===== src/rtl/min_track_12_bit.sv =====
// -----------------------------------------------------------------------------
// min_track_12_bit
//
// Streaming windowed-minimum tracker for unsigned sample streams (e.g. ADC
// data). One sample is consumed per valid cycle. After every WIN_LEN accepted
// samples the window minimum and its position (earliest on ties) are reported
// with a one-cycle strobe. Idle cycles (IN_VALID=0) do not break a window.
//
// Ports:
//   CLK       in   1       clock, rising edge
//   RST_N     in   1       asynchronous active-low reset
//   CLR       in   1       synchronous restart, discards the partial window
//                          and wins over a simultaneous IN_VALID
//   IN_VALID  in   1       qualifies IN_DATA (no backpressure)
//   IN_DATA   in   WIDTH   sample
//   OUT_VALID out  1       one-cycle strobe per completed window
//   OUT_MIN   out  WIDTH   minimum of the last completed window (held)
//   OUT_IDX   out  IDX_W   position of that minimum, 0 = first sample (held)
//   BUSY      out  1       registered; high while a window is partially filled
// -----------------------------------------------------------------------------
module min_track_12_bit #(
  parameter int WIDTH   = 12,
  parameter int WIN_LEN = 16,
  parameter int IDX_W   = 4
) (
  input  logic             CLK,
  input  logic             RST_N,
  input  logic             CLR,
  input  logic             IN_VALID,
  input  logic [WIDTH-1:0] IN_DATA,
  output logic             OUT_VALID,
  output logic [WIDTH-1:0] OUT_MIN,
  output logic [IDX_W-1:0] OUT_IDX,
  output logic             BUSY
);

  localparam logic [0:0] ST_EMPTY = 1'b0;
  localparam logic [0:0] ST_FILL  = 1'b1;

  localparam logic [IDX_W-1:0] LAST_POS = IDX_W'(WIN_LEN - 1);

  logic [0:0]       state;
  logic [IDX_W-1:0] cnt;
  logic [WIDTH-1:0] run_min;
  logic [IDX_W-1:0] run_idx;

  logic             first_sample;
  logic             last_sample;
  logic             take_new;

  // NOTE: every signal assigned in always_comb gets a default first, so no
  // path leaves it unassigned and no latch is inferred.
  always_comb begin
    first_sample = 1'b0;
    last_sample  = 1'b0;
    take_new     = 1'b0;
    if (IN_VALID && !CLR) begin
      first_sample = (cnt == '0);
      last_sample  = (cnt == LAST_POS);
      // Strict compare keeps the earliest index among equal minima.
      take_new     = (IN_DATA < run_min);
    end
  end

  // NOTE: sequential state uses non-blocking assignments only, so every
  // register samples the pre-edge values of the others.
  always_ff @(posedge CLK or negedge RST_N) begin
    if (!RST_N) begin
      state     <= ST_EMPTY;
      cnt       <= '0;
      run_min   <= '0;
      run_idx   <= '0;
      OUT_VALID <= 1'b0;
      OUT_MIN   <= '0;
      OUT_IDX   <= '0;
    end else begin
      OUT_VALID <= 1'b0;
      if (CLR) begin
        // The dropped sample does not open a new window; the last report
        // stays visible on OUT_MIN/OUT_IDX.
        state <= ST_EMPTY;
        cnt   <= '0;
      end else if (IN_VALID) begin
        if (first_sample) begin
          run_min <= IN_DATA;
          run_idx <= '0;
          cnt     <= IDX_W'(1);
          state   <= ST_FILL;
        end else if (last_sample) begin
          // Fold the final sample straight into the report so the strobe
          // lands one cycle after it and the next window can start at once.
          OUT_MIN   <= take_new ? IN_DATA : run_min;
          OUT_IDX   <= take_new ? cnt : run_idx;
          OUT_VALID <= 1'b1;
          cnt       <= '0;
          state     <= ST_EMPTY;
        end else begin
          if (take_new) begin
            run_min <= IN_DATA;
            run_idx <= cnt;
          end
          cnt <= cnt + IDX_W'(1);
        end
      end
    end
  end

  assign BUSY = (state == ST_FILL);

endmodule


===== config.mk =====
export PLATFORM = ihp-sg13g2
export DESIGN_NAME = min_track_12_bit
export DESIGN_NICKNAME = d
export VERILOG_FILES = /design/src/rtl/min_track_12_bit.sv
export SDC_FILE = /design/constraint.sdc
export NUM_CORES = 1
export LEC_CHECK = 0
export ABC_CLOCK_PERIOD_IN_PS = 1310
export BUFFER_PORTS_ARGS = -buffer_cell sg13g2_buf_2
export CELL_PAD_IN_SITES_DETAIL_PLACEMENT = 1
export CELL_PAD_IN_SITES_GLOBAL_PLACEMENT = 1
export CORE_MARGIN = 24
export CORE_UTILIZATION = 41
export CTS_CLUSTER_SIZE = 5
export DETAILED_ROUTE_END_ITERATION = 10
export PLACE_DENSITY_LB_ADDON = 0.08
export SETUP_SLACK_MARGIN = 0.4
export SLEW_MARGIN = 20
export SYNTH_ARGS = -nofsm -noshare
export SYNTH_HDL_FRONTEND = slang
export SYNTH_SLANG_ARGS = --single-unit

===== constraint.sdc =====
create_clock -name CLK -period 1.31 [get_ports CLK]
set_input_delay 0.1965 -clock CLK [delete_from_list [all_inputs] [get_ports CLK]]
set_output_delay 0.1965 -clock CLK [all_outputs]
set_load 0.1 [all_outputs]

===== ihp-sg13g2_excerpts/config.mk =====
# Excerpt of ihp-sg13g2/config.mk
# A value set with ?= is a default, which the design's own settings replace.
export DONT_USE_CELLS += \
sg13g2_lgcp_1 \
sg13g2_sighold \
sg13g2_slgcp_1 \
sg13g2_dfrbp_2
export IO_PLACER_V ?= Metal2
export IO_PLACER_H ?= Metal3
export MIN_ROUTING_LAYER    ?= Metal2
export MAX_ROUTING_LAYER    ?= Metal5

===== ihp-sg13g2_excerpts/tech.lef =====
# Excerpt of ihp-sg13g2/lef/sg13g2_tech.lef
LAYER Metal2
  TYPE ROUTING ;
  DIRECTION VERTICAL ;
  PITCH 0.48 ;
  WIDTH 0.20 ;
END Metal2
LAYER Metal3
  TYPE ROUTING ;
  DIRECTION HORIZONTAL ;
  PITCH 0.42 ;
  WIDTH 0.20 ;
END Metal3
LAYER Metal4
  TYPE ROUTING ;
  DIRECTION VERTICAL ;
  PITCH 0.48 ;
  WIDTH 0.20 ;
END Metal4
LAYER Metal5
  TYPE ROUTING ;
  DIRECTION HORIZONTAL ;
  PITCH 0.42 ;
  WIDTH 0.20 ;
END Metal5
# Excerpt of ihp-sg13g2/lef/sg13g2_stdcell.lef
SITE CoreSite
  CLASS CORE ;
  SIZE 0.48 BY 3.78 ;
END CoreSite

===== ihp-sg13g2_excerpts/setRC.tcl =====
# Excerpt of ihp-sg13g2/setRC.tcl
# kohm/um and pF/um, for estimates until the routed wires are extracted.
set_layer_rc -layer Metal2 -resistance 2.53519E-03 -capacitance 1.69121E-04
set_layer_rc -layer Metal3 -resistance 1.54329E-03 -capacitance 1.82832E-04
set_layer_rc -layer Metal4 -resistance 6.31424E-04 -capacitance 1.66454E-04
set_layer_rc -layer Metal5 -resistance 6.84051E-04 -capacitance 8.57431E-05
set_wire_rc -signal -resistance 2.07259E-03 -capacitance 1.73072E-04
set_wire_rc -clock -resistance 2.48603E-03 -capacitance 1.44812E-04

===== ihp-sg13g2_excerpts/cells.lib =====
/* Parts of the Liberty data used for synthesis and timing (excerpt, values as in the source).
   Cells: for some kinds of gate, the type with the most total area after synthesis (run 1). It also
   covers part of the worst setup path after synthesis (run 1). Some of that path's arcs have their
   delay table, with only the index points near the path's slews and loads. Of an arc's conditions,
   only those that set its delay on the path are kept. Everything else is left out. */
/* ihp-sg13g2/lib/sg13g2_stdcell_typ_1p20V_25C.lib */
library (sg13g2_stdcell_typ_1p20V_25C) {
  delay_model : table_lookup;
  capacitive_load_unit (1,pf);
  leakage_power_unit : "1pW";
  time_unit : "1ns";
  voltage_unit : "1V";
  nom_temperature : 25;
  nom_voltage : 1.2;
  operating_conditions (sg13g2_stdcell_typ_1p20V_25C) {
    process : 1;
    temperature : 25;
    voltage : 1.2;
  }
  lu_table_template (TIMING_DELAY_7x7ds1) {
    variable_1 : input_net_transition;
    variable_2 : total_output_net_capacitance;
  }
  cell (sg13g2_a21oi_2) {
    area : 14.5152;
    pin (Y) {
      direction : "output";
      function : "!((A1*A2)+B1)";
      timing () {
        related_pin : "A2";
        timing_sense : negative_unate;
        timing_type : combinational;
        cell_fall (TIMING_DELAY_7x7ds1) {
          index_1 ("0.174, 0.3294");
          index_2 ("0.001, 0.0468, 0.078");
          values ( \
            "0.0866366, 0.20758, 0.274904", \
            "0.11129, 0.26087, 0.336004" \
          );
        }
      }
    }
    pin (A1) {
      direction : "input";
      capacitance : 0.00581304;
    }
    pin (A2) {
      direction : "input";
      capacitance : 0.00608028;
    }
    pin (B1) {
      direction : "input";
      capacitance : 0.00564011;
    }
  }
  cell (sg13g2_a221oi_1) {
    area : 14.5152;
    cell_leakage_power : 157.856;
    pin (Y) {
      direction : "output";
      function : "!((A1*A2)+(B1*B2)+C1)";
    }
    pin (A1) {
      direction : "input";
      capacitance : 0.00296655;
    }
    pin (A2) {
      direction : "input";
      capacitance : 0.00300247;
    }
    pin (B1) {
      direction : "input";
      capacitance : 0.00292453;
    }
    pin (B2) {
      direction : "input";
      capacitance : 0.00302059;
    }
    pin (C1) {
      direction : "input";
      capacitance : 0.0028559;
    }
  }
  cell (sg13g2_buf_16) {
    area : 45.36;
    pin (X) {
      direction : "output";
      function : "A";
      timing () {
        related_pin : "A";
        timing_sense : positive_unate;
        timing_type : combinational;
        cell_rise (TIMING_DELAY_7x7ds1) {
          index_1 ("0.0186, 0.0966");
          index_2 ("0.001, 0.3744, 0.624");
          values ( \
            "0.0559696, 0.129942, 0.174003", \
            "0.09361, 0.168776, 0.212744" \
          );
        }
      }
    }
    pin (A) {
      direction : "input";
      capacitance : 0.0170499;
    }
  }
  cell (sg13g2_buf_4) {
    area : 14.5152;
    pin (X) {
      direction : "output";
      function : "A";
      timing () {
        related_pin : "A";
        timing_sense : positive_unate;
        timing_type : combinational;
        cell_rise (TIMING_DELAY_7x7ds1) {
          index_1 ("0.0186, 0.0966");
          index_2 ("0.001, 0.0936, 0.156");
          values ( \
            "0.0708627, 0.146472, 0.190494", \
            "0.112562, 0.189354, 0.233147" \
          );
        }
      }
    }
    pin (A) {
      direction : "input";
      capacitance : 0.00370215;
    }
  }
  cell (sg13g2_dfrbpq_1) {
    area : 48.9888;
    cell_leakage_power : 510.516;
    pin (Q) {
      direction : "output";
      function : "IQ";
      timing () {
        related_pin : "CLK";
        timing_sense : non_unate;
        timing_type : rising_edge;
        cell_fall (TIMING_DELAY_7x7ds1) {
          index_1 ("0.0186, 0.0966, 0.174");
          index_2 ("0.001, 0.0234");
          values ( \
            "0.154285, 0.209118", \
            "0.191894, 0.246853", \
            "0.217177, 0.272107" \
          );
        }
      }
    }
    pin (CLK) {
      direction : "input";
      capacitance : 0.00276968;
    }
    pin (D) {
      direction : "input";
      capacitance : 0.00141962;
    }
    pin (RESET_B) {
      direction : "input";
      capacitance : 0.00508666;
    }
    ff (IQ,IQN) {
      clear : "RESET_B'";
      clocked_on : "CLK";
      next_state : "D";
    }
  }
  cell (sg13g2_mux2_1) {
    area : 18.144;
    cell_leakage_power : 246.339;
    pin (X) {
      direction : "output";
      function : "(!S*A0)+(S*A1)";
      timing () {
        related_pin : "S";
        timing_sense : negative_unate;
        timing_type : combinational;
        when : "(A0 * !A1)";
        cell_fall (TIMING_DELAY_7x7ds1) {
          index_1 ("0.0186, 0.0966, 0.174");
          index_2 ("0.001, 0.0234");
          values ( \
            "0.138607, 0.204684", \
            "0.171992, 0.237997", \
            "0.193266, 0.259153" \
          );
        }
      }
    }
    pin (A0) {
      direction : "input";
      capacitance : 0.00278055;
    }
    pin (A1) {
      direction : "input";
      capacitance : 0.00288461;
    }
    pin (S) {
      direction : "input";
      capacitance : 0.00505031;
    }
  }
  cell (sg13g2_nor2_1) {
    area : 7.2576;
    cell_leakage_power : 82.9235;
    pin (Y) {
      direction : "output";
      function : "!(A+B)";
    }
    pin (A) {
      direction : "input";
      capacitance : 0.00304068;
    }
    pin (B) {
      direction : "input";
      capacitance : 0.00291906;
    }
  }
  cell (sg13g2_nor4_2) {
    area : 21.7728;
    pin (Y) {
      direction : "output";
      function : "!(A+B+C+D)";
      timing () {
        related_pin : "B";
        timing_sense : negative_unate;
        timing_type : combinational;
        cell_rise (TIMING_DELAY_7x7ds1) {
          index_1 ("0.0186, 0.0966, 0.174");
          index_2 ("0.001, 0.0468, 0.078");
          values ( \
            "0.106402, 0.381209, 0.565723", \
            "0.131772, 0.407908, 0.592791", \
            "0.148284, 0.429142, 0.614416" \
          );
        }
      }
    }
    pin (A) {
      direction : "input";
      capacitance : 0.00575888;
    }
    pin (B) {
      direction : "input";
      capacitance : 0.00571716;
    }
    pin (C) {
      direction : "input";
      capacitance : 0.00567206;
    }
    pin (D) {
      direction : "input";
      capacitance : 0.00553397;
    }
  }
  cell (sg13g2_o21ai_1) {
    area : 9.072;
    cell_leakage_power : 126.64;
    pin (Y) {
      direction : "output";
      function : "!((A1+A2)*B1)";
      timing () {
        related_pin : "B1";
        timing_sense : negative_unate;
        timing_type : combinational;
        when : "(!A1 * A2)";
        cell_fall (TIMING_DELAY_7x7ds1) {
          index_1 ("0.0966, 0.174");
          index_2 ("0.001, 0.0234");
          values ( \
            "0.0513187, 0.164905", \
            "0.0623565, 0.198658" \
          );
        }
      }
    }
    pin (A1) {
      direction : "input";
      capacitance : 0.00337155;
    }
    pin (A2) {
      direction : "input";
      capacitance : 0.0033406;
    }
    pin (B1) {
      direction : "input";
      capacitance : 0.00320963;
    }
  }
}

Word level (Yosys, flattened, before mapping) --
Index checks and enable logic that the tools add are counted.
Operators by class: multiplexer cells 21, add/subtract/negate cells 1, order comparisons 1, bitwise gates (word level) 2, reduce and logical (&&, ||, !) cells 8, equality and inequality tests 2
Operator list (count):
- 2-to-1 mux 12 bit | 3
- 2-to-1 mux 4 bit | 7
- less-than comparator 12 bit | 1
- 2-to-1 mux 1 bit | 11
- adder 4 x 1 -> 4 bit (second input constant) | 1
- equality test 4 bit (second input constant) | 1
- zero test 4 bit | 1
- AND reduction 4 bit | 1
- AND reduction 3 bit | 1
- nonzero test 3 bit | 1
- != test 2 bit (second input constant) | 1
- NOT 1 bit | 2
- AND reduction 2 bit | 1
- nonzero test 2 bit | 1
- logical AND 1 bit | 1
- zero test 1 bit | 1
Word-level totals: register bits after elaboration 38, output and inout bits 18

Depth between registers and ports, before layout --
Gate-level depths: netlist (run 1).
depth in word-level cells 7, gate-level depth with buffers 9, depth with buffers taken out 7

Least setup slack after synthesis (run 1) --
OpenSTA, ideal clock, no wires.
path kind flip-flop to flip-flop, start register run_min[9], end register run_min[9], path buffers 2, setup time 0.122 ns, data required time 1.188 ns, period minus slack after synthesis 1.378 ns, path slack -0.068 ns, stages on the path, launching flop included 10, arrival 1.256 ns, path through dfrbpq_1 nor2b_2 nor4_2 o21ai_1 o21ai_1 a21oi_2 o21ai_1 buf_4 buf_16 mux2_1
On the way: cells in the longest elaborated chain, start to end 5
Ends and longest elaborated chain:
- start, declared | line 44 | logic [WIDTH-1:0] run_min;
- start signal, assigned | line 71 | run_min <= '0;
- start signal, assigned | line 85 | run_min <= IN_DATA;
- start signal, assigned | line 99 | run_min <= IN_DATA;
- less-than comparator 12 bit | line 61 | take_new = (IN_DATA < run_min);
- 2-to-1 mux 1 bit | line 57 | if (IN_VALID && !CLR) begin
- 2-to-1 mux 12 bit (*) (3 in a row)
Every way passes the cells marked *; elsewhere a longest branch is shown, timed or not. The select of a mux whose other input is x is not followed. A chain may end at the register's enable or synchronous reset.

Final worst setup path (run 1) --
start register run_min[0], end register run_min[8]
On the way: cells in the longest elaborated chain, start to end 5
Ends and longest elaborated chain (line):
- less-than comparator 12 bit | 61
- 2-to-1 mux 1 bit | 57
- 2-to-1 mux 12 bit (3 in a row)
Every way passes these cells. The select of a mux whose other input is x is not followed.

The excerpt's cells in the synthesized netlist (run 1) --
Cells by type:
- dfrbpq_1 | count 38, area of all instances 1861.6 µm²
- mux2_1 | count 18, area of all instances 326.6 µm²
- o21ai_1 | count 23, area of all instances 208.7 µm²
- nor2_1 | count 26, area of all instances 188.7 µm²
- a221oi_1 | count 12, area of all instances 174.2 µm²
- buf_16 | count 1, area of all instances 45.4 µm²
- a21oi_2 | count 2, area of all instances 29.0 µm²
- nor4_2 | count 1, area of all instances 21.8 µm²
- buf_4 | count 1, area of all instances 14.5 µm²
- types not in the excerpt (21) | count 100, area of all instances 918.0 µm²
- total | count 222, area of all instances 3788.4 µm²

Worst setup path after synthesis (run 1), arc by arc --
OpenSTA, ideal clock, no wires.
Launch: path kind flip-flop to flip-flop, launch clock arrival 0.0000 ns
Arc by arc:
- dfrbpq_1 | timing arc CLK->Q, edges rise->fall, slew at the input 0.0000 ns, output load 0.0144 pF, cell delay 0.1782 ns
- nor2b_2 | timing arc B_N->Y, edges fall->fall, slew at the input 0.0530 ns, output load 0.0090 pF, cell delay 0.0968 ns
- nor4_2 | timing arc B->Y, edges fall->rise, slew at the input 0.0326 ns, output load 0.0093 pF, cell delay 0.1610 ns
- o21ai_1 | timing arc B1->Y, edges rise->fall, slew at the input 0.1424 ns, output load 0.0031 pF, cell delay 0.0699 ns
- o21ai_1 | timing arc B1->Y, edges fall->rise, slew at the input 0.0525 ns, output load 0.0153 pF, cell delay 0.0917 ns
- a21oi_2 | timing arc A2->Y, edges rise->fall, slew at the input 0.1861 ns, output load 0.0308 pF, cell delay 0.1686 ns
- o21ai_1 | timing arc A1->Y, edges fall->rise, slew at the input 0.1222 ns, output load 0.0039 pF, cell delay 0.1224 ns
- buf_4 | timing arc A->X, edges rise->rise, slew at the input 0.0833 ns, output load 0.0428 pF, cell delay 0.1400 ns
- buf_16 | timing arc A->X, edges rise->rise, slew at the input 0.0606 ns, output load 0.0420 pF, cell delay 0.0844 ns
- mux2_1 | timing arc S->X, edges rise->fall, slew at the input 0.0263 ns, output load 0.0014 pF, cell delay 0.1432 ns
At the end point: arrival 1.2562 ns, data required time 1.1881 ns, path slack -0.0681 ns

==> results.sh, run 1 <==
export IMPL_clock_root_buffer="sg13g2_buf_4"
export IMPL_critical_path_max_fanout=3
export IMPL_pre_cts_slack_ns=-0.254
export IMPL_drt_pass1_iterations=4
export IMPL_die_x_um=144
export IMPL_routed_via_count=2051
export IMPL_endpoint_kind="register"
export IMPL_placed_cells=321
export IMPL_fin_tns_setup_ns=-2.40
export IMPL_crit_slowest_cell="sg13g2_dfrbpq_2"
export IMPL_path_cells="nor2b_2 -> a221oi_1 -> a221oi_1 -> buf_2 -> o21ai_1 -> a21oi_2 -> o21ai_1 -> buf_1 -> buf_8 -> mux2_1"
export IMPL_detailed_place_area_um2=4600
export IMPL_critical_path_n_buffers_inverters=3
export IMPL_synth_yosys_warnings=1
export IMPL_most_common_layout_cells="76 x sg13g2_buf_1, 47 x sg13g2_buf_2, 31 x sg13g2_dfrbpq_1"
export IMPL_post_synth_top_area_fraction_pct=49.1
export IMPL_synth_top_cells_by_area="sg13g2_dfrbpq_1 49%, sg13g2_mux2_1 8.6%, sg13g2_o21ai_1 5.5%"
export IMPL_initial_utilization_pct=43.5
export IMPL_stdcell_count=359
export IMPL_setup_ws_ns=-0.124
export IMPL_area_growth_syn_to_layout_pct=34.4
export IMPL_grt_first_pass_wirelength_mm=14.0
export IMPL_cp_required_ns=1.43
export IMPL_multiInputGateArea_um2=1760
export IMPL_worst_r2r_endpoint="run_min[8]"
export IMPL_die_height_um=144
export IMPL_final_period_minus_worst_setup_slack_ns=1.43
export IMPL_worstHoldStart="CLR"
export IMPL_min_delay_path_class="in2reg"
export IMPL_cts_sinks=38
export IMPL_timing_slew_headroom_pct=89.7
export IMPL_drv_cap=0
export IMPL_synthesis_area_per_instance_um2=17.1
export IMPL_synth_largest_area_cell="sg13g2_dfrbpq_1"
export IMPL_synth_distinct_cells=30
export IMPL_mappedNetlistNets=238
export IMPL_clock_latency_ns=0.24
export IMPL_detailroute_wirelength_metal3_mm=3.84
export IMPL_run_status="finished with violations"
export IMPL_worstHoldEndpoint="cnt[0]"
export IMPL_failed_checks="negative setup slack"
export IMPL_grt_ovfl_total=0
export IMPL_die_area_um2=20800
export IMPL_boundaryPins=34
export IMPL_synth_seq_cells=38
export IMPL_layout_area_seq_um2=1870
export IMPL_fin_area_um2=5090
export IMPL_number_of_instances_in_the_synthesized_netlist=222
export IMPL_slowest_delay_ns=0.19
export IMPL_fillcell_total=615
export IMPL_regToRegStartpoint="run_min[0]"
export IMPL_grt_use_total_pct=5.95
export IMPL_h_tree_depth=3
export IMPL_synth_area_um2=3790
export IMPL_leak_pwr_uw=0.216
export IMPL_post_layout_total_power_uw=3180
export IMPL_number_of_antenna_violations_at_the_first_check_in_global_routing=0
export IMPL_tapcell_inserted=0
export IMPL_rrSetupSlack_ns=-0.12
export IMPL_dp_hpwl_mm=6.91
export IMPL_setup_repair_after_global_routing_missed_its_margin="true"
export IMPL_tritoncts="done"
export IMPL_cp_arrival_ns=1.55
export IMPL_worst_pin_slew_ns=0.258
export IMPL_route_antenna_remaining_nets=0
export IMPL_cts_buffers_inserted=9
export IMPL_vdd_ir_drop_max_v=0.00508
export IMPL_clock_path_buffers=2
export IMPL_fanout_violations=0
export IMPL_path_class="reg2reg"
export IMPL_timing_clock_skew_ns=0.00950
export IMPL_rows=24
export IMPL_floorplan_core_area_um2=8710
export IMPL_layout_nets=370
export IMPL_vias_per_cell=5.71
export IMPL_seq_area_frac_synth_pct=49.1
export IMPL_first_global_vias=2224
export IMPL_maxUsedRoutingLayer="Metal4"
export IMPL_drt_initial_drc_count=107
export IMPL_finalMaxSlewViolations=0
export IMPL_layout_commonest_cell="sg13g2_buf_1"
export IMPL_routed_wirelength_mm=8.99
export IMPL_clk_pin_slew_worst_paths_ns=0.05
export IMPL_port_buffers=33
export IMPL_critPathLaunchType="register"
export IMPL_fmax_mhz=697
export IMPL_grt_start_max_net_pins=9
export IMPL_wl_per_cell_um=25.0
export IMPL_reg2reg_depth=10
export IMPL_num_antenna_cells=0
export IMPL_power_density_nw_per_um2=624
export IMPL_finalHoldViolCount=0
export IMPL_hold_path_cell_count=2
export IMPL_metal4_wirelength_um=189
export IMPL_worst_path_stages=10
export IMPL_route_layer_metal2_wl_mm=4.96
export IMPL_timing_critical_path_max_delay_family="compound AO/OA/AOI/OAI gates"
export IMPL_min_period_over_period_pct=109
export IMPL_gpl_wtd_cong=0.492
export IMPL_final_setup_viol_count=30
export IMPL_layout_drive_gt1_share_pct=25.1
export IMPL_drcViolationCount=0
==> cells by family after synthesis <==
logic type      synth area share [%]
buf+inv                         5.70
mux                             9.15
compound gates                  14.3
xor+xnor                        2.68
simple gates                    19.0
flops                           49.1
==> cells in the mapped netlist <==
library cell / count
sg13g2_a21oi_1: 5
sg13g2_nand2b_2: 1
sg13g2_a21o_1: 5
sg13g2_and2_1: 3
sg13g2_nor3_2: 2
sg13g2_and3_1: 5
sg13g2_a21oi_2: 2
sg13g2_inv_1: 22
sg13g2_a22oi_1: 2
sg13g2_o21ai_1: 23
sg13g2_nand2b_1: 5
sg13g2_buf_1: 5
sg13g2_nor2b_2: 2
sg13g2_or2_1: 2
sg13g2_buf_4: 1
sg13g2_nor2_1: 26
sg13g2_xor2_1: 5
sg13g2_nor3_1: 6
sg13g2_nand4_1: 2
sg13g2_nand3_1: 3
sg13g2_xnor2_1: 2
sg13g2_nor2b_1: 9
sg13g2_nand2_1: 12
sg13g2_nor4_2: 1
sg13g2_mux2_1: 18
sg13g2_a221oi_1: 12
sg13g2_mux2_2: 1
sg13g2_dfrbpq_1: 38
sg13g2_nor4_1: 1
sg13g2_buf_16: 1
==> state kept, by name, summed over array words and instances, names as in the netlist <==
signal	cells
BUSY	1
run_idx	4
run_min	12
OUT_IDX	4
cnt	4
OUT_VALID	1
OUT_MIN	12
==> layout make-up <==
cell class / instances / area share (%)
Multi-Input combinational cell: 155 / 34.6
Clock buffer: 14 / 3.28
Sequential cell: 38 / 36.8
Clock inverter: 2 / 0.214
Inverter: 22 / 2.35
Timing Repair Buffer: 128 / 22.8
==> metal layers <==
layer   vias up  track usage, %
Metal1     1074               -
Metal2      944            15.3
Metal3       33            9.10
Metal4        0          0.0428
Metal5        -               0
==> where the power goes <==
| group | internal (uW) | switching (uW) |
|---|---|---|
| sequential | 1760 | 69.9 |
| clock | 299 | 288 |
| combinational | 383 | 371 |
| total | 2450 | 729 |
==> through the flow <==
stage / utilization (%) / hold slack (ns)
3_3_place_gp: 52.7 / 0.290
4_1_cts: 55.8 / 0.106
3_5_place_dp: 52.8 / 0.292
2_1_floorplan: - / 0.252
6_report: 58.5 / 0.114
5_1_grt: 58.5 / 0.0978
==> timing repair <==
action                                  4_1_cts  5_1_grt
hold buffers                                  0        0
endpoints found under the setup margin       32       34
pin swaps                                     7        7
setup buffers                                 8       14
endpoints found under the hold margin         0        0
gates resized for setup                       8       18
==> worst register-to-register path, stage by stage, from the launching register on <==
cell,delay (ns)
sg13g2_dfrbpq_2,0.19
sg13g2_nor2b_2,0.09
sg13g2_a221oi_1,0.13
sg13g2_a221oi_1,0.12
sg13g2_buf_2,0.11
sg13g2_o21ai_1,0.10
sg13g2_a21oi_2,0.05
sg13g2_o21ai_1,0.16
sg13g2_buf_1,0.13
sg13g2_buf_8,0.08
sg13g2_mux2_1,0.15
==> worst max path at each step <==
stage	from	to	slack [ns]
2_1_floorplan	run_min[9]	run_min[5]	-0.06
3_3_place_gp	IN_DATA[2]	OUT_MIN[8]	-0.14
3_5_place_dp	IN_DATA[9]	run_min[2]	-0.25
4_1_cts	run_min[0]	OUT_MIN[8]	-0.14
5_1_grt	run_min[9]	run_min[8]	-0.27
6_report	run_min[0]	run_min[8]	-0.12
Note: power is estimated with default switching activity, not from simulation.
==> inputs of run 2 (changes only) <==
Settings changed: ABC_AREA set to 1, ABC_CLOCK_PERIOD_IN_PS 1310 to 1800, CORE_UTILIZATION 41 to 47, SETUP_SLACK_MARGIN 0.4 to 0.15.
Clock period 1.31 ns to 1.8 ns, I/O delays scaled along.
==> run 2 against run 1 <==
  * The flow now finishes without violations
  * Register-to-register slack gained 0.38 ns
  * Non-clock buffer count shrank 65
  * Combinational power shrank 45%
  * Worst hold slack gained 0.11 ns
  * Routed wire length shrank 3.7%
  * Sequential cell count is the same
  * Area after synthesis grew 3.4%
  * Die area shrank 6.6%
  * Count of clock-buffer cells in the layout shrank 5
  * Synthesized cell count grew 31%
  * Power shrank 34%
  * Global-route usage grew 0.25 points
  * Critical endpoint is now run_min[5]
==> results.sh, run 2 <==
export IMPL_run_status="finished, final reports clean"
export IMPL_synth_distinct_cells=23
export IMPL_vdd_ir_drop_max_v=0.00426
export IMPL_floorplan_core_area_um2=7930
export IMPL_layout_nets=367
export IMPL_fin_tns_setup_ns=0
export IMPL_rows=23
export IMPL_clock_latency_ns=0.23
export IMPL_synth_most_common_cell="sg13g2_nand2_1"
export IMPL_fmax_mhz=647
export IMPL_cp_arrival_ns=1.66
export IMPL_worst_r2r_endpoint="run_min[5]"
export IMPL_regToRegStartpoint="run_min[3]"
export IMPL_leak_pwr_uw=0.196
export IMPL_final_period_minus_worst_setup_slack_ns=1.54
export IMPL_route_antenna_remaining_nets=0
export IMPL_routed_wirelength_mm=8.66
export IMPL_number_of_antenna_violations_at_the_first_check_in_global_routing=0
export IMPL_main_combinational_cell_family_by_area_after_synthesis="simple AND/OR/NAND/NOR gates"
export IMPL_synth_xor_xnor_area_share_pct=0.371
export IMPL_power_density_nw_per_um2=473
export IMPL_pre_cts_slack_ns=0.170
export IMPL_endpoint_kind="register"
export IMPL_post_layout_total_power_uw=2110
export IMPL_finish_utilization_pct=56.1
export IMPL_seq_area_frac_synth_pct=47.5
export IMPL_worst_pin_slew_ns=0.246
export IMPL_finalHoldViolCount=0
export IMPL_crit_slowest_cell="sg13g2_dfrbpq_1"
export IMPL_finalMaxSlewViolations=0
export IMPL_metal4_wirelength_um=95
export IMPL_ctsHoldBuffers=0
export IMPL_drcViolationCount=0
export IMPL_route_layer_metal2_wl_mm=4.42
export IMPL_final_setup_viol_count=0
export IMPL_vias_per_cell=5.83
export IMPL_gpl_wtd_cong=0.495
export IMPL_die_height_um=139
export IMPL_tapcell_inserted=0
export IMPL_path_class="reg2reg"
export IMPL_grt_use_total_pct=6.20
export IMPL_most_common_layout_cells="88 x sg13g2_nand2_1, 38 x sg13g2_dfrbpq_1, 37 x sg13g2_buf_2"
export IMPL_num_antenna_cells=0
export IMPL_synth_yosys_warnings=1
export IMPL_timing_clock_skew_ns=0.00717
export IMPL_critical_path_most_common_cell="sg13g2_nand2_1"
export IMPL_die_x_um=139
export IMPL_setup_repair_after_global_routing_missed_its_margin="true"
export IMPL_grt_start_max_net_pins=9
export IMPL_number_of_instances_in_the_synthesized_netlist=291
export IMPL_clock_path_buffers=2
export IMPL_boundaryPins=34
export IMPL_slowest_delay_ns=0.25
export IMPL_layout_drive_gt1_share_pct=15.1
export IMPL_synth_main_ff_cell="sg13g2_dfrbpq_1"
export IMPL_detailed_place_area_um2=4300
export IMPL_synthesis_area_per_instance_um2=13.5
export IMPL_critPathLaunchType="register"
export IMPL_area_growth_syn_to_layout_pct=13.6
export IMPL_clock_root_buffer="sg13g2_buf_4"
export IMPL_timing_slew_headroom_pct=90.2
export IMPL_layout_commonest_cell="sg13g2_nand2_1"
export IMPL_mappedNetlistNets=307
export IMPL_cp_required_ns=1.91
export IMPL_drv_cap=0
export IMPL_clk_pin_slew_worst_paths_ns=0.05
export IMPL_synth_simple_gate_area_share_pct=34.0
export IMPL_post_synth_top_area_fraction_pct=47.5
export IMPL_reg2reg_depth=17
export IMPL_synth_compound_gate_area_share_pct=10.7
export IMPL_synth_area_um2=3920
export IMPL_setup_ws_ns=0.255
export IMPL_grt_ovfl_total=0
export IMPL_routed_via_count=2047
export IMPL_path_cells="nand2_2 -> and2_1 -> nor2_2 -> nand2_1 -> nand2_1 -> nand2_1 -> nand2_1 -> nand2_1 -> nand2_2 -> nand2_2 -> nand2_2 -> nand3_1 -> buf_1 -> nand2_1 -> nand3_1 -> nand2_1 -> nand2_1"
export IMPL_tritoncts="done"
export IMPL_min_period_over_period_pct=85.8
export IMPL_die_area_um2=19400
export IMPL_fin_area_um2=4450
export IMPL_post_synthesis_mux_area_share_pct=0
export IMPL_detailroute_wirelength_metal3_mm=4.14
export IMPL_wl_per_cell_um=24.7
export IMPL_registers_with_the_most_flip_flops="OUT_MIN: 12 flops, run_min: 12 flops"
export IMPL_drt_initial_drc_count=95
export IMPL_synth_top_cells_by_area="sg13g2_dfrbpq_1 48%, sg13g2_nand2_1 16%, sg13g2_a21oi_1 5.8%"
export IMPL_synth_seq_cells=38
export IMPL_synth_largest_area_cell="sg13g2_dfrbpq_1"
export IMPL_min_delay_path_class="in2async"
export IMPL_initial_utilization_pct=49.4
export IMPL_synth_top_cells_by_count="88 x sg13g2_nand2_1, 38 x sg13g2_dfrbpq_1, 27 x sg13g2_inv_1, 25 x sg13g2_a21oi_1, 24 x sg13g2_nor2_1"
export IMPL_critical_path_max_fanout=8
export IMPL_cts_buffers_inserted=9
export IMPL_launch_point_of_the_critical_path="run_min[3]"
export IMPL_dp_hpwl_mm=6.82
export IMPL_first_global_vias=2205
export IMPL_port_buffers=33
export IMPL_rrSetupSlack_ns=0.26
export IMPL_h_tree_depth=3
export IMPL_cts_sinks=38
export IMPL_grt_first_pass_wirelength_mm=13.5
export IMPL_drt_pass1_iterations=4
export IMPL_fanout_violations=0
run 2: critical path: cells and delay by family, from the launching register on:
| kind | cells | cell delay [ns] |
|---|---|---|
| simple gates | 16 | 1.02 |
| flops | 1 | 0.25 |
| buf+inv | 1 | 0.18 |
run 2: through the flow:
stage                     instances  hold slack, ns
after CTS                       351           0.224
after global placement          340           0.284
after global routing            351           0.206
final                           351           0.229
after detailed placement        340           0.287
after floorplan                 291           0.272
run 2: where the power goes:
part	internal [uW]	switching (uW)
combinational	144	267
sequential	1250	51.6
clock	187	202
total	1590	520
run 2: cells by family after synthesis:
group | count (synthesis)
buffers and inverters | 42
and+or+nand+nor | 165
DFF | 38
xor gates and xnor gates | 1
AOI/OAI and AO/OA | 45
run 2: layer usage:
metal | track usage [%] | vias up | part of all wire (%)
Metal2 | 15.0 | 938 | 51
Metal3 | 10.3 | 22 | 48
Metal4 | 0.0475 | 0 | 1.1
Metal5 | 0 | - | 0
Metal1 | - | 1087 | -
run 2: how the worst max path moves through the flow:
stage	to	cells after the start
after detailed placement	run_min[3]	19
after CTS	run_min[5]	17
after global routing	run_idx[1]	16
after floorplan	OUT_IDX[2]	18
after global placement	run_min[3]	19
final	run_min[5]	17
run 2: final cells by class:
type | count | area, um^2
Clock buffer | 9 | 131
Clock inverter | 2 | 10.9
Fill cell | 606 | 3480
Inverter | 28 | 158
Multi-Input combinational cell | 211 | 1760
Sequential cell | 38 | 1860
Timing Repair Buffer | 63 | 524
run 2: timing repair:
| item | CTS | global route |
|---|---|---|
| setup buffers | 0 | 0 |
| gates resized for setup | 0 | 2 |
| endpoints found under the hold margin | 0 | 0 |
| endpoints found under the setup margin | 0 | 14 |
==> inputs of run 3 (changes only) <==
Settings changed: CORE_MARGIN 24 to unset.
==> run 3 against run 2 <==
  * Cell count down 0.28%
  * Clock power shrank 1%
  * Sequential power about the same
  * Core utilization increased by 0.37 points
  * Worst hold slack improved by 0.054 ns
  * Critical path depth shrank 1
  * Largest cell class unchanged
==> results.sh, run 3 (synthesis results as in run 2) <==
export IMPL_path_cells="nand2_2 -> and2_1 -> nor2_2 -> nand2_1 -> nand2_1 -> nand2_1 -> nand2_1 -> nand2_1 -> nand2_2 -> nand2_2 -> nand2_2 -> nand3_1 -> buf_2 -> o21ai_1 -> nand2_1 -> nand2_1"
export IMPL_final_period_minus_worst_setup_slack_ns=1.50
export IMPL_drt_initial_drc_count=74
export IMPL_clock_path_buffers=2
export IMPL_grt_ovfl_total=0
export IMPL_final_setup_viol_count=0
export IMPL_path_class="reg2reg"
export IMPL_timing_clock_skew_ns=0.00630
export IMPL_finish_utilization_pct=56.5
export IMPL_endpoint_kind="register"
export IMPL_clock_root_buffer="sg13g2_buf_4"
export IMPL_area_growth_syn_to_layout_pct=13.8
export IMPL_grt_start_max_net_pins=9
export IMPL_initial_utilization_pct=49.6
export IMPL_timing_slew_headroom_pct=89.8
export IMPL_die_height_um=126
export IMPL_run_status="finished, final reports clean"
export IMPL_clk_pin_slew_worst_paths_ns=0.04
export IMPL_most_common_layout_cells="88 x sg13g2_nand2_1, 37 x sg13g2_dfrbpq_1, 37 x sg13g2_buf_2"
export IMPL_cp_required_ns=1.90
export IMPL_routed_wirelength_mm=8.27
export IMPL_route_antenna_remaining_nets=0
export IMPL_fin_tns_setup_ns=0
export IMPL_worst_hold_check_slack_ns=0.283
export IMPL_vdd_ir_drop_max_v=0.00426
export IMPL_min_period_over_period_pct=83.3
export IMPL_cts_sinks=38
export IMPL_slowest_delay_ns=0.23
export IMPL_finalHoldViolCount=0
export IMPL_fillcell_total=581
export IMPL_grt_use_total_pct=7.66
export IMPL_critical_path_max_fanout=8
export IMPL_number_of_antenna_violations_at_the_first_check_in_global_routing=0
export IMPL_first_global_vias=2254
export IMPL_power_density_nw_per_um2=473
export IMPL_fmax_mhz=667
export IMPL_layout_drive_gt1_share_pct=16.0
export IMPL_h_tree_depth=3
export IMPL_drt_pass1_iterations=4
export IMPL_tapcell_inserted=0
export IMPL_vias_per_cell=5.83
export IMPL_cts_buffers_inserted=9
export IMPL_layout_commonest_cell="sg13g2_nand2_1"
export IMPL_rrSetupSlack_ns=0.30
export IMPL_floorplan_core_area_um2=7890
export IMPL_die_area_um2=15900
export IMPL_gpl_wtd_cong=0.457
export IMPL_rows=23
export IMPL_finalMaxSlewViolations=0
export IMPL_drcViolationCount=0
export IMPL_cp_arrival_ns=1.60
export IMPL_reg2reg_depth=16
export IMPL_hold_path_cell_count=4
export IMPL_drv_cap=0
export IMPL_clock_latency_ns=0.22
export IMPL_min_delay_path_class="in2reg"
export IMPL_layout_nets=366
export IMPL_wl_per_cell_um=23.6
export IMPL_port_buffers=33
export IMPL_fanout_violations=0
export IMPL_leak_pwr_uw=0.197
export IMPL_crit_slowest_cell="sg13g2_dfrbpq_1"
export IMPL_boundaryPins=34
export IMPL_num_antenna_cells=0
export IMPL_dp_hpwl_mm=6.38
export IMPL_critPathLaunchType="register"
export IMPL_die_x_um=126
export IMPL_grt_first_pass_wirelength_mm=13.6
export IMPL_registers_with_the_most_flip_flops="OUT_MIN: 12 flops, run_min: 12 flops"
export IMPL_tritoncts="done"
export IMPL_setup_repair_after_global_routing_missed_its_margin="false"
export IMPL_routed_via_count=2039
export IMPL_worst_pin_slew_ns=0.255
export IMPL_critical_path_most_common_cell="sg13g2_nand2_1"
export IMPL_ctsHoldBuffers=0
## run 3: final timing paths
kind	from	to
max in group asynchronous	RST_N	BUSY
min reg2reg	run_idx[3]	run_idx[3]
max reg2reg	run_min[3]	OUT_IDX[0]
min in group asynchronous	RST_N	run_min[2]
max	run_min[3]	OUT_IDX[0]
min	IN_VALID	cnt[3]
## run 3: critical path: cells and delay by family (launching register included)
kind,cells,cell delay (ns)
compound gates,1,0.13
flops,1,0.23
simple gates,14,0.84
buf+inv,1,0.16
## run 3: metrics by stage
stage / area, um^2 / worst slack (ns) / power (uW) / instances
2_1_floorplan: 3920 / 0.453 / 1610 / 291
4_1_cts: 4420 / 0.235 / 2100 / 347
5_1_grt: 4450 / 0.147 / 2210 / 350
6_report: 4450 / 0.300 / 2100 / 350
3_5_place_dp: 4270 / 0.144 / 1720 / 336
3_3_place_gp: 4270 / 0.194 / 1710 / 336
## run 3: report_power, final
part | internal [uW] | switching (uW)
Clock | 187 | 196
Combinational | 148 | 270
Sequential | 1260 | 49.3
Total | 1590 | 515
## run 3: area by class of cell
cell class                 instances  area, um^2  share of cell area, %
sequential                        38        1860                   41.8
multi-input combinational        211        1770                   39.7
timing repair buffer              62         524                   11.8
inverter                          28         158                   3.54
clock buffer                       9         131                   2.93
clock inverter                     2        10.9                  0.244
## run 3: timing repair
item                       in CTS  in global routing
setup buffers                   0                  3
setup endpoints to repair       0                 26
gates resized for setup         0                  6
## run 3: metal layers
metal	share of wire, %	up-vias	routed length [um]	track usage [%]
Metal1	-	1083	-	-
Metal2	51	944	4220	18.3
Metal3	49	12	4030	13.0
Metal4	0.31	0	26	0
Metal5	0	-	0	0
